$ cat src/rtl/mrc_sign_resolver.sv
// -----------------------------------------------------------------------------
// mrc_sign_resolver
//
// Terminal stage of the dual positive/negative modulus-compare chain.
// Every operand issued into the chain is tagged. A {valid, tag} delay line
// brings that tag back into line with the final 2-bit compare codes. The
// aligned pair is classified into POS / NEG / OVF / ERR. Classified results
// are queued in a show-ahead FIFO behind a valid/ready output port.
// Saturating ERR/OVF event counters and a sticky drop flag report to the host.
//
// Handshake: a result leaves the FIFO on every rising edge where
// out_valid && out_ready. While out_valid is high and out_ready is low,
// out_class and out_tag hold steady. The chain itself cannot be stalled.
// A classified result that finds the FIFO full, with no pop in the same
// cycle, is lost and sets drop_sticky.
//
// Ports
//   clk            in   1      rising-edge clock
//   reset_n        in   1      asynchronous active-low reset
//   issue_valid    in   1      first compare stage takes an operand this cycle
//   issue_tag      in   TAG_W  tag travelling with that operand
//   sign_result_A  in   2      final code vs positive bound P
//   sign_result_B  in   2      final code vs negative bound N (P < N)
//   out_valid      out  1      FIFO head valid
//   out_ready      in   1      consumer takes the head on out_valid & out_ready
//   out_class      out  2      00 POS, 01 NEG, 10 OVF, 11 ERR
//   out_tag        out  TAG_W  tag of the head entry
//   fifo_full      out  1      FIFO holds DEPTH entries
//   drop_sticky    out  1      a result was lost to a full FIFO
//   clear_stats    in   1      synchronous clear of counters and drop_sticky
//   err_count      out  CNT_W  saturating count of ERR classifications
//   ovf_count      out  CNT_W  saturating count of OVF classifications
// -----------------------------------------------------------------------------
module mrc_sign_resolver #(
    parameter int PIPE_LAT = 9,
    parameter int TAG_W    = 4,
    parameter int DEPTH    = 8,
    parameter int CNT_W    = 16
) (
    input  logic             clk,
    input  logic             reset_n,
    input  logic             issue_valid,
    input  logic [TAG_W-1:0] issue_tag,
    input  logic [1:0]       sign_result_A,
    input  logic [1:0]       sign_result_B,
    output logic             out_valid,
    input  logic             out_ready,
    output logic [1:0]       out_class,
    output logic [TAG_W-1:0] out_tag,
    output logic             fifo_full,
    output logic             drop_sticky,
    input  logic             clear_stats,
    output logic [CNT_W-1:0] err_count,
    output logic [CNT_W-1:0] ovf_count
);

    localparam int AW = $clog2(DEPTH);
    localparam int EW = TAG_W + 2;

    localparam logic [1:0] CLS_POS = 2'b00;
    localparam logic [1:0] CLS_NEG = 2'b01;
    localparam logic [1:0] CLS_OVF = 2'b10;
    localparam logic [1:0] CLS_ERR = 2'b11;

    // Compare code encoding.
    localparam logic [1:0] CMP_EQ  = 2'b00;
    localparam logic [1:0] CMP_LT  = 2'b01;
    localparam logic [1:0] CMP_GT  = 2'b10;
    localparam logic [1:0] CMP_BAD = 2'b11;

    localparam logic [AW-1:0]    PTR_ONE    = AW'(1);
    localparam logic [AW:0]      COUNT_ONE  = (AW+1)'(1);
    localparam logic [AW:0]      COUNT_FULL = (AW+1)'(DEPTH);
    localparam logic [CNT_W-1:0] CNT_ONE    = CNT_W'(1);

    // -------------------------------------------------------------------------
    // Delay line: stage k holds an issue made k+1 cycles ago. The last stage
    // therefore lines up with the compare codes arriving PIPE_LAT cycles after
    // the issue. Reset clears every valid, so codes that belong to pre-reset
    // issues are never looked at.
    // -------------------------------------------------------------------------
    logic [PIPE_LAT-1:0] r_dl_valid;
    logic [TAG_W-1:0]    r_dl_tag [PIPE_LAT];

    always_ff @(posedge clk or negedge reset_n) begin
        if (!reset_n) begin
            r_dl_valid <= '0;
            for (int i = 0; i < PIPE_LAT; i++) begin
                r_dl_tag[i] <= '0;
            end
        end else begin
            r_dl_valid[0] <= issue_valid;
            r_dl_tag[0]   <= issue_tag;
            for (int i = 1; i < PIPE_LAT; i++) begin
                r_dl_valid[i] <= r_dl_valid[i-1];
                r_dl_tag[i]   <= r_dl_tag[i-1];
            end
        end
    end

    logic             w_al_valid;
    logic [TAG_W-1:0] w_al_tag;

    assign w_al_valid = r_dl_valid[PIPE_LAT-1];
    assign w_al_tag   = r_dl_tag[PIPE_LAT-1];

    // -------------------------------------------------------------------------
    // Classification.
    // A in {EQ,LT} means X <= P. B in {EQ,GT} means X >= N.
    // Both true at once is impossible when P < N, so that case is reported
    // as ERR, just like a corrupt code.
    // -------------------------------------------------------------------------
    logic       w_le_p;
    logic       w_ge_n;
    logic       w_corrupt;
    logic [1:0] w_class;

    assign w_le_p    = (sign_result_A == CMP_EQ) || (sign_result_A == CMP_LT);
    assign w_ge_n    = (sign_result_B == CMP_EQ) || (sign_result_B == CMP_GT);
    assign w_corrupt = (sign_result_A == CMP_BAD) || (sign_result_B == CMP_BAD);

    always_comb begin
        w_class = CLS_ERR;
        if (w_corrupt) begin
            w_class = CLS_ERR;
        end else if (w_le_p && !w_ge_n) begin
            w_class = CLS_POS;
        end else if (!w_le_p && w_ge_n) begin
            w_class = CLS_NEG;
        end else if (!w_le_p && !w_ge_n) begin
            w_class = CLS_OVF;
        end else begin
            w_class = CLS_ERR;
        end
    end

    logic w_inc_err;
    logic w_inc_ovf;

    assign w_inc_err = w_al_valid && (w_class == CLS_ERR);
    assign w_inc_ovf = w_al_valid && (w_class == CLS_OVF);

    logic             r_cls_valid;
    logic [1:0]       r_cls_class;
    logic [TAG_W-1:0] r_cls_tag;

    always_ff @(posedge clk or negedge reset_n) begin
        if (!reset_n) begin
            r_cls_valid <= 1'b0;
            r_cls_class <= 2'b00;
            r_cls_tag   <= '0;
        end else begin
            r_cls_valid <= w_al_valid;
            if (w_al_valid) begin
                r_cls_class <= w_class;
                r_cls_tag   <= w_al_tag;
            end
        end
    end

    // -------------------------------------------------------------------------
    // Result FIFO: show-ahead, with no bypass from the classify register.
    // out_valid and fifo_full are registered copies derived from the next
    // occupancy. A pop in the same cycle frees a slot, so a push into a
    // full FIFO then still succeeds.
    // -------------------------------------------------------------------------
    logic [EW-1:0] r_mem [DEPTH];
    logic [AW-1:0] r_wptr;
    logic [AW-1:0] r_rptr;
    logic [AW:0]   r_count;
    logic          r_out_valid;
    logic          r_full;

    logic          w_pop;
    logic          w_push;
    logic          w_drop;
    logic [AW:0]   w_count_nxt;
    logic [EW-1:0] w_head;

    assign w_pop  = r_out_valid && out_ready;
    assign w_push = r_cls_valid && (!r_full || w_pop);
    assign w_drop = r_cls_valid && r_full && !w_pop;

    always_comb begin
        w_count_nxt = r_count;
        case ({w_push, w_pop})
            2'b10:   w_count_nxt = r_count + COUNT_ONE;
            2'b01:   w_count_nxt = r_count - COUNT_ONE;
            default: w_count_nxt = r_count;
        endcase
    end

    always_ff @(posedge clk) begin
        if (w_push) begin
            r_mem[r_wptr] <= {r_cls_class, r_cls_tag};
        end
    end

    always_ff @(posedge clk or negedge reset_n) begin
        if (!reset_n) begin
            r_wptr      <= '0;
            r_rptr      <= '0;
            r_count     <= '0;
            r_out_valid <= 1'b0;
            r_full      <= 1'b0;
        end else begin
            if (w_push) begin
                r_wptr <= r_wptr + PTR_ONE;
            end
            if (w_pop) begin
                r_rptr <= r_rptr + PTR_ONE;
            end
            r_count     <= w_count_nxt;
            r_out_valid <= (w_count_nxt != '0);
            r_full      <= (w_count_nxt == COUNT_FULL);
        end
    end

    // The storage array is not reset. The head is therefore masked to zero
    // while empty, so the outputs read 0 out of reset.
    assign w_head    = r_mem[r_rptr];
    assign out_valid = r_out_valid;
    assign fifo_full = r_full;
    assign out_class = r_out_valid ? w_head[EW-1:TAG_W] : 2'b00;
    assign out_tag   = r_out_valid ? w_head[TAG_W-1:0] : '0;

    // -------------------------------------------------------------------------
    // Host statistics. The counters count classifications, not FIFO writes,
    // so a dropped ERR/OVF is still counted. clear_stats beats a same-cycle
    // increment. A same-cycle drop beats clear_stats on the sticky flag, so
    // a loss is never hidden.
    // -------------------------------------------------------------------------
    logic [CNT_W-1:0] r_err_cnt;
    logic [CNT_W-1:0] r_ovf_cnt;
    logic             r_drop;

    always_ff @(posedge clk or negedge reset_n) begin
        if (!reset_n) begin
            r_err_cnt <= '0;
            r_ovf_cnt <= '0;
        end else if (clear_stats) begin
            r_err_cnt <= '0;
            r_ovf_cnt <= '0;
        end else begin
            if (w_inc_err && !(&r_err_cnt)) begin
                r_err_cnt <= r_err_cnt + CNT_ONE;
            end
            if (w_inc_ovf && !(&r_ovf_cnt)) begin
                r_ovf_cnt <= r_ovf_cnt + CNT_ONE;
            end
        end
    end

    always_ff @(posedge clk or negedge reset_n) begin
        if (!reset_n) begin
            r_drop <= 1'b0;
        end else if (w_drop) begin
            r_drop <= 1'b1;
        end else if (clear_stats) begin
            r_drop <= 1'b0;
        end
    end

    assign err_count   = r_err_cnt;
    assign ovf_count   = r_ovf_cnt;
    assign drop_sticky = r_drop;

endmodule

$ cat config.mk
export PLATFORM = ihp-sg13g2
export DESIGN_NAME = mrc_sign_resolver
export DESIGN_NICKNAME = d
export VERILOG_FILES = /design/src/rtl/mrc_sign_resolver.sv
export SDC_FILE = /design/constraint.sdc
export NUM_CORES = 1
export LEC_CHECK = 0
export BUFFER_PORTS_ARGS = -buffer_cell sg13g2_buf_2
export CORE_UTILIZATION = 60
export DETAILED_ROUTE_END_ITERATION = 10
export PLACE_DENSITY = 0.93
export SLEW_MARGIN = 5
export SYNTH_ARGS = -nofsm -noshare
export SYNTH_HDL_FRONTEND = slang
export SYNTH_SLANG_ARGS = --single-unit
$ cat constraint.sdc
create_clock -name clk -period 3.4 [get_ports clk]
set_input_delay 0 -clock clk [delete_from_list [all_inputs] [get_ports clk]]
set_output_delay 0 -clock clk [all_outputs]
set_load 0.05 [all_outputs]
* Word level (Yosys, flattened, before mapping)
Memories as Yosys holds them, arrays and structs flattened.
Cells that the tools add are included.
W data, S select, Z words.
** Operators by class
- $add $sub $neg :: 6
- Eq/ne operators :: 9
- Muxes and demuxes :: 15
- Reduce and logical (&&, ||, !) cells :: 29
** Operators by type and width (number)
- $mux W16 :: 4
- $add A16 B1 Y16 const B :: 2
- $reduce_and A16 Y1 :: 2
- $eq A2 B2 Y1 const B :: 6
- $logic_and A1 B1 Y1 :: 11
- $mux W2 :: 4
- $pmux W4 S2 :: 1
- $add A3 B1 Y3 const B :: 2
- $logic_not A1 Y1 :: 6
- $reduce_bool A2 Y1 :: 3
- $mux W1 :: 5
- $add A4 B1 Y4 const B :: 1
- $eq A2 B1 Y1 const B :: 2
- $eq A4 B4 Y1 const B :: 1
- $logic_not A2 Y1 :: 2
- $logic_or A1 B1 Y1 :: 4
- $mux W4 :: 1
- $reduce_bool A4 Y1 :: 1
- $sub A4 B1 Y4 const B :: 1
** Word-level totals
- Register bits after elaboration :: 97
- RAM bits :: 48
- Logic and storage cells :: 81
- Memories kept :: 1
** Memory list
- r_mem :: depth 8, width 6, rd ports 1, clocked after Yosys merged registers in 0, wr ports 1, line 167 : logic [EW-1:0] r_mem [DEPTH];

* Longest topological paths before layout
Gate-level depths: netlist (run 1).
- Depth after elaboration :: 13
- Gate-level depth with buffers :: 8
- Gate-level depth less buffers :: 5

* Worst setup path after synthesis (run 1)
Ideal clock, no wire load.
- Kind :: reg-to-reg
- Start point :: register r_err_cnt[0], in the netlist err_count[0]
- End point :: register r_err_cnt[11], in the netlist err_count[11]
- Setup time :: 122 ps
- Arrival time :: 1315 ps
- Data required time :: 3278 ps
- Setup slack :: 1963 ps
- Stages on the path, launching flop included :: 8
- Buffers on the path :: 2
- Period minus slack after synthesis :: 1437 ps
- Cell sequence :: dfrbpq_1 and4_1 buf_8 and4_2 nand4_1 buf_4 nor3_2 mux2_1
** On the way
- Longest elaborated chain between the ends :: 4
- Elaborated cells on any way between the ends :: 7
- Classes of those cells :: 1 x add/sub; 2 x mux; 4 x reduce/logical
** RTL lines
- start, declared :: line 233 : logic [CNT_W-1:0] r_err_cnt;
- start signal, assigned :: line 246 : r_err_cnt <= r_err_cnt + CNT_ONE;
- branches (longest 4 deep; another with $add A16 B1 Y16)
Several ways; the timed one is not identified. The select of a mux whose other input is x is not followed.
A chain may end at the register's enable or synchronous reset.

* Worst setup path in the final report (run 1)
- Start point :: register r_rptr[0]
- End point :: output port out_tag[3]
** On the way
- Longest elaborated chain between the ends :: 2
** RTL lines
- start, declared :: line 169 : logic [AW-1:0] r_rptr;
- start signal, assigned :: line 211 : r_rptr <= r_rptr + PTR_ONE;
- $mem_v2 Z8 W6
- $mux W4 :: line 225 : assign out_tag = r_out_valid ? w_head[TAG_W-1:0] : '0;
- end, declared :: line 49 : output logic [TAG_W-1:0] out_tag,
No other way between the ends.

==> metrics.md, run 1 <==
| Metric | Value |
|---|---|
| Post-Syn Area | ~11000 µm² |
| Critical path launch point | r_rptr[0] |
| Weighted congestion at the end of routability-driven global placement | 0.5170 |
| Hold Violations, Final | 0 |
| Total setup violations reported at the end of the flow | 0 |
| VDD IR max | roughly 5.4 mV |
| Internal | 4.039 mW |
| Post-detail-place hpwl | 12540 µm |
| Final WS setup | 1550 ps |
| Worst hold path startpoint | sign_result_B[1] |
| Compound-Gate Fraction of Synth Area | 3.767% |
| Worst Tran Pin Value | 525.0 ps |
| Final antenna-violating net count | 0 |
| Clock transition at the registers of the reported paths | 40 ps |
| Multiplexer share of the synthesized area | 14.06% |
| Static Leak | 418.1 nW |
| Die Span X | 171.2 µm |
| Area of the core | 17970 µm² |
| Minimum setup slack among reg-to-reg paths | ~1800 ps |
| Vias | between 4k and 5k |
| Hold depth | 5 |
| Critical path required time | 3400 ps |
| Number of storage elements in the synthesis netlist | ~150 |
| Deepest clock path buffer count | 3 |
| Number of top-level design ports | 54 |
| Root buffer cell | sg13g2_buf_4 |
| Pin count of the biggest net entering global routing | 17 |
| Wire per inst | 27.74 µm |
| Fill count | 664 |
| First-pass GRT wire length | 28500 µm |
| Largest cells by area after synthesis | sg13g2_dfrbpq_1 64%, sg13g2_mux2_1 9.9%, sg13g2_mux4_1 4.1% |
| Fin cells | 643 |
| Warning count from the yosys run | 1 |
| Iteration count of the initial detailed-routing pass | 4 |
| Combinational share of power | 19.2% |
| Part of the cycle the worst path needs | 54.41% |
| Switching power of the nets | 1.126 mW |
| Antenna violations before repair | 0 |
| Cells after synthesis | 467 |
| Share of final-layout standard cells stronger than drive strength 1 | 18.51% |
| Worst Setup End Kind | output port |
| Aggregate negative setup slack | 0 ps |
| I/O Buffers | 53 |
| Sort of element at the start of the critical path | flop |
| Critical register-to-register path endpoint | err_count[9] |
| Flop pwr share | 57.6% |
| CTS H-tree depth | 5 |
| Commonest cells after routing, fill and taps aside | 145 x sg13g2_dfrbpq_1, 61 x sg13g2_mux2_1, 53 x sg13g2_buf_2 |
| Maximum clock rate | approximately 0.54 GHz |
| Core Util, Final | approximately 72% |
| Biggest fanout along the worst timing path | 8 |
| Vias per cell | 6.337 |
| Normalized max-slew margin | 79.06% |
| Share of synthesized cell area in and, or, nand and nor gates | 11.74% |
| Top flip-flop cell by instance count after synthesis | sg13g2_dfrbpq_1 |
| Xor and xnor area share after synthesis | 2.218% |
| Max-fanout violation count | 1 |
| Initial drt markers | around 230 |
| Placed instance area | 11850 µm² |
| Initial cell density of the core | roughly 62% |
| Area growth from synthesis to layout | 16.68% |
| Top-area cell type share of the netlist area | 63.85% |
| Worst setup slack after placement | ~1900 ps |
| Cells on worst reg2reg path | 5 |
| Outcome | finished, violations left |
| Critical Setup Path Class | reg2out |
| Final global-route overflow total | 0 |
| Failing checks | fanout limit |
| Layout net count | 643 |
| Global router's overall resource usage | 8.522% |
| Clock Latency Late Sink | 430 ps |
| # DRC | 0 |
| Switching Share | 21.80% |
| CTS tree | built |
| Type of the worst min-delay path | in2reg |
| R2R Path Start | err_count[0] |
| Overall die area | 29300 µm² |
| Post-synth top area cell | sg13g2_dfrbpq_1 |
| Worst setup endpoint | out_tag[3] |
| Antenna cell count | 0 |
| Main combinational cell family by area after synthesis | multiplexers |
| Power density cells | 397.9 nW/µm² |
| Vias in the first global route | 4177 |
| Fin crit period | 1850 ps |
| Setup repair after global routing missed its margin | no |
| TritonCTS Buffers | 49 |
| Skew final | 10.55 ps |
| Detailed-route wire length | 17840 µm |
| Tapcell count | 0 |
| Portion of total power attributed to the clock network | approximately 23% |
| Most common cell after layout, fill and taps aside | sg13g2_dfrbpq_1 |
| Unique masters post-synth | 36 |
| Number of max-slew violations in the final report | 0 |
| Instance count after placement with tap cells included | 567 |
| Final Instance Area | 12980 µm² |
| Site Rows | 35 |
| Fraction of the yosys area taken by sequential cells | 63.85% |
| Number of maximum-capacitance violations | 0 |
| Die extent in y | approximately 170 µm |
| Avg Synthesized Cell Area | 23.82 µm² |
| Number of sinks driven by the clock tree | 145 |
| Worst path arrival time | approximately 1900 ps |
[metrics by stage]
step                      hold WS [ps]  power [mW]
after detailed placement         91.35       3.974
after CTS                        2.429       5.167
after floorplan                  32.23       3.751
after global routing             2.166       5.344
final                            19.60       5.166
after global placement           92.26       3.916
[registers in the layout, summed over array words and instances, names as in the netlist, 4 cells and up]
signal,flops
r_count,4
err_count,16
r_dl_valid,9
r_dl_tag,32
r_cls_tag,4
r_mem,48
ovf_count,16
w_al_tag,4
[cells by family after synthesis]
group           Yosys count
compound gates           39
xor+xnor                 17
buf+inv                  59
flops                   145
mux                      73
other cells               1
simple gates            133
[cell usage after synthesis, types with 6 or more instances]
cell             instances
sg13g2_a21oi_1          14
sg13g2_nand4_1           8
sg13g2_inv_1            27
sg13g2_nor3_1           13
sg13g2_buf_4             6
sg13g2_nand2_1          11
sg13g2_xnor2_1          14
sg13g2_and2_1           11
sg13g2_buf_1            19
sg13g2_o21ai_1          12
sg13g2_nor2b_1           6
sg13g2_dfrbpq_1        145
sg13g2_mux2_1           61
sg13g2_mux4_1           12
sg13g2_nand3_1          22
sg13g2_a221oi_1          7
sg13g2_nor2_1           25
[worst max-delay path: stages (launching register included)]
cell and delay, ps:
sg13g2_dfrbpq_1 370, sg13g2_buf_1 390, sg13g2_mux4_1 320, sg13g2_mux2_1 120, sg13g2_and2_1 80, sg13g2_buf_2 130
[power by group through the flow]
| stage | clock, mW | sequential, mW | combinational (mW) |
|---|---|---|---|
| floorplan | 0 | 2.91 | 0.845 |
| global placement | 0 | 2.98 | 0.938 |
| detailed placement | 0 | 3.00 | 0.971 |
| CTS | 1.20 | 2.98 | 0.991 |
| global route | 1.28 | 3.01 | 1.05 |
| finish | 1.20 | 2.98 | 0.992 |
[final cells by class]
| class | instances | area, µm² | area share, % |
|---|---|---|---|
| sequential | 145 | 7103 | 54.72 |
| multi-input combinational | 262 | 3536 | 27.24 |
| clock buffer | 49 | 856.4 | 6.597 |
| timing repair buffer | 97 | 909.0 | 7.002 |
| tie | 48 | 348.4 | 2.683 |
| clock inverter | 15 | 81.65 | 0.6289 |
| inverter | 27 | 147.0 | 1.132 |
[how the worst min path moves through the flow]
stage                     endpoint  slack [ps]
finish              r_cls_class[1]          20
global route         r_dl_valid[0]           2
CTS                 r_cls_class[1]           2
detailed placement    r_dl_tag[33]          90
global placement     r_dl_valid[0]          90
floorplan             r_dl_tag[32]          30
[routing by layer]
layer	wire length, µm	vias to the layer above	global-route usage, %
Metal5	2	-	0
Metal4	754	2	0.2640
Metal3	6794	152	11.29
Metal2	10290	1873	23.98
Metal1	-	2048	-
[repair_timing]
action / CTS / global route
setup buffers: 0 / 0
resized for setup: 0 / 0
hold buffers: 12 / 0
endpoints found under the hold margin: 35 / 0
Power figures use the tool's default switching activity.
==> inputs of run 2 (changes only) <==
Settings changed: CORE_UTILIZATION 60 to 53, PLACE_DENSITY 0.93 to 0.87.
Clock period 3.4 ns to 1.5 ns, I/O delays scaled along.
==> metrics.md, run 2 (same netlist as run 1, synthesis figures left out) <==
| Metric | Value |
|---|---|
| Outcome | finished, violations left |
| Failing checks | fanout limit |
| Final antenna-violating net count | 0 (unchanged) |
| Number of max-slew violations in the final report | 0 (unchanged) |
| Routed Metal4 length | 350 µm (-54%) |
| Clock Latency Late Sink | 370 ps (-60 ps) |
| Antenna violations before repair | 0 (unchanged) |
| Clock transition at the registers of the reported paths | 20 ps (-20 ps) |
| I/O Buffers | 53 (unchanged) |
| Length of routed wiring on Metal2 | 10080 µm (-2.0%) |
| CTS H-tree depth | 5 (unchanged) |
| Portion of total power attributed to the clock network | 33.6% (+10 points) |
| Critical path launch point | r_rptr[1] |
| Flop pwr share | 49.6% (-8.0 points) |
| Fin crit period | 1423 ps |
| Detailed-route wire length | 17910 µm (+0.38%) |
| Share of final-layout standard cells stronger than drive strength 1 | 18.87% (+0.36 points) |
| Root buffer cell | sg13g2_buf_8 |
| Final WS setup | 77.07 ps (-1473 ps) |
| Die Span X | 179.9 µm (+5.1%) |
| Final global-route overflow total | 0 (unchanged) |
| Static Leak | 527.4 nW (+26%) |
| Part of the cycle the worst path needs | 94.86% |
| Fill count | 828 (+25%) |
| Critical path required time | 1500 ps (-1900 ps) |
| # DRC | 0 (unchanged) |
| Total setup violations reported at the end of the flow | 0 (unchanged) |
| Type of the worst min-delay path | in2reg |
| Max-fanout violation count | 1 (unchanged) |
| Post-detail-place hpwl | 12110 µm (-3.4%) |
| Most common cell after layout, fill and taps aside | sg13g2_dfrbpq_1 |
| Registers with the most flip-flops | r_mem: 48 flops, r_dl_tag: 32 flops |
| Internal | 10.77 mW (+170%) |
| Worst Setup End Kind | output port |
| Layout net count | 652 (+1.4%) |
| Vias in the first global route | 4277 (+2.4%) |
| Critical Setup Path Class | reg2out |
| VDD IR max | 17.12 mV (+220%) |
| Number of maximum-capacitance violations | 0 (unchanged) |
| Switching Share | 20.83% (-0.97 points) |
| Area growth from synthesis to layout | 23.29% |
| Site Rows | 37 (+5.7%) |
| Initial cell density of the core | 55.06% (-6.8 points) |
| Normalized max-slew margin | 81.29% (+2.2 points) |
| Overall die area | 32360 µm² (+10%) |
| Worst hold path startpoint | issue_tag[1] |
| Hold Violations, Final | 0 (unchanged) |
| Reg with most FFs | r_mem |
| Aggregate negative setup slack | 0 ps (unchanged) |
| CTS tree | built |
| Worst Tran Pin Value | 469.0 ps (-55.93 ps) |
| Weighted congestion at the end of routability-driven global placement | 0.5229 (+1.1%) |
| Largest register FFs | 48 (unchanged) |
| Deepest clock path buffer count | 3 (unchanged) |
| Maximum clock rate | approximately 0.70 GHz |
| Worst path arrival time | 1420 ps (-430 ps) |
| Global router's overall resource usage | 7.875% (-0.65 points) |
| Sort of element at the start of the critical path | flop |
| Setup repair after global routing missed its margin | no |
| Iteration count of the initial detailed-routing pass | 4 (unchanged) |
| Switching power of the nets | 2.834 mW (+150%) |
| TritonCTS Buffers | 49 (unchanged) |
| Worst setup slack after placement | 131.0 ps (-1756 ps) |
| R2R Path Start | err_count[0] |
| Combinational share of power | 16.8% (-2.4 points) |
| Pin count of the biggest net entering global routing | 17 (unchanged) |
| Skew final | 4.785 ps (-5.761 ps) |
| Tapcell count | 0 (unchanged) |
| Metal3 routed WL | 7476 µm (+10%) |
| Antenna cell count | 0 (unchanged) |
| Commonest cells after routing, fill and taps aside | 144 x sg13g2_dfrbpq_1, 61 x sg13g2_mux2_1, 55 x sg13g2_buf_2 |
| Vias per cell | 6.103 (-3.7%) |
| Biggest fanout along the worst timing path | 8 (unchanged) |
| Die extent in y | 179.9 µm (+5.1%) |
| Multi-input combinational cell area | 3536 µm² (unchanged) |
| Power density cells | 992.2 nW/µm² (+150%) |
| Vias | 3979 (-2.4%) |
| Initial drt markers | 284 (+22%) |
| Number of top-level design ports | 54 (unchanged) |
| First-pass GRT wire length | 29020 µm (+1.8%) |
| Wire per inst | 27.46 µm (-1.0%) |
| Number of sinks driven by the clock tree | 145 (unchanged) |
| Seq. cell area | 7105 µm² (about the same) |
| Area of the core | 20210 µm² (+12%) |
run 2: timing repair:
action | 4_1_cts | 5_1_grt
setup endpoints to repair | 0 | 5
hold endpoints to repair | 22 | 0
hold buffers | 12 | 0
resized for setup | 0 | 1
setup buffers | 0 | 0
run 2: worst paths after layout:
path / to / cells past startpoint / slack [ps]
setup / recovery: out_class[0] / 5 / 80
hold / removal: r_dl_tag[33] / 2 / 100
setup reg to reg: err_count[10] / 6 / 80
hold reg to reg: r_dl_valid[7] / 0 / 190
max in group asynchronous: r_cls_tag[1] / 4 / 760
min in group asynchronous: ovf_count[14] / 2 / 230
run 2: power groups by stage:
stage,clock network (mW),logic (mW),registers [mW]
CTS,4.60,2.30,6.75
floorplan,0,1.92,6.59
global route,4.80,2.46,6.82
finish,4.58,2.29,6.75
detailed placement,0,2.27,6.78
global placement,0,2.21,6.73
run 2: per-layer routing:
layer | part of all wire (%) | track usage [%]
Metal2 | 56 | 20.72
Metal3 | 42 | 11.57
Metal4 | 2.0 | 0.2097
Metal5 | 0.017 | 0
run 2: cell type report:
class                           instances  area share [%]
Sequential cell                       145           51.80
Multi-Input combinational cell        262           25.78
Clock buffer                           49           10.97
Timing Repair Buffer                  106           7.249
Tie cell                               48           2.540
Inverter                               27           1.071
Clock inverter                         15          0.5952
run 2: per-stage QoR:
step	utilization (%)	hold slack (ps)	instance area, µm²	total power [mW]	std cells
5_1_grt	67.88	79.75	13720	14.08	652
4_1_cts	67.87	71.44	13720	13.65	652
3_5_place_dp	59.06	92.32	11930	9.050	576
3_3_place_gp	59.06	92.12	11930	8.939	576
6_report	67.88	99.50	13720	13.61	652
2_1_floorplan	-	32.23	11470	8.502	514
run 2: worst max-delay path, stage by stage (launching register included):
cell and delay (ps):
sg13g2_dfrbpq_1 330, sg13g2_buf_2 230, sg13g2_mux4_1 170, sg13g2_mux2_1 120, sg13g2_and2_1 80, sg13g2_buf_2 130
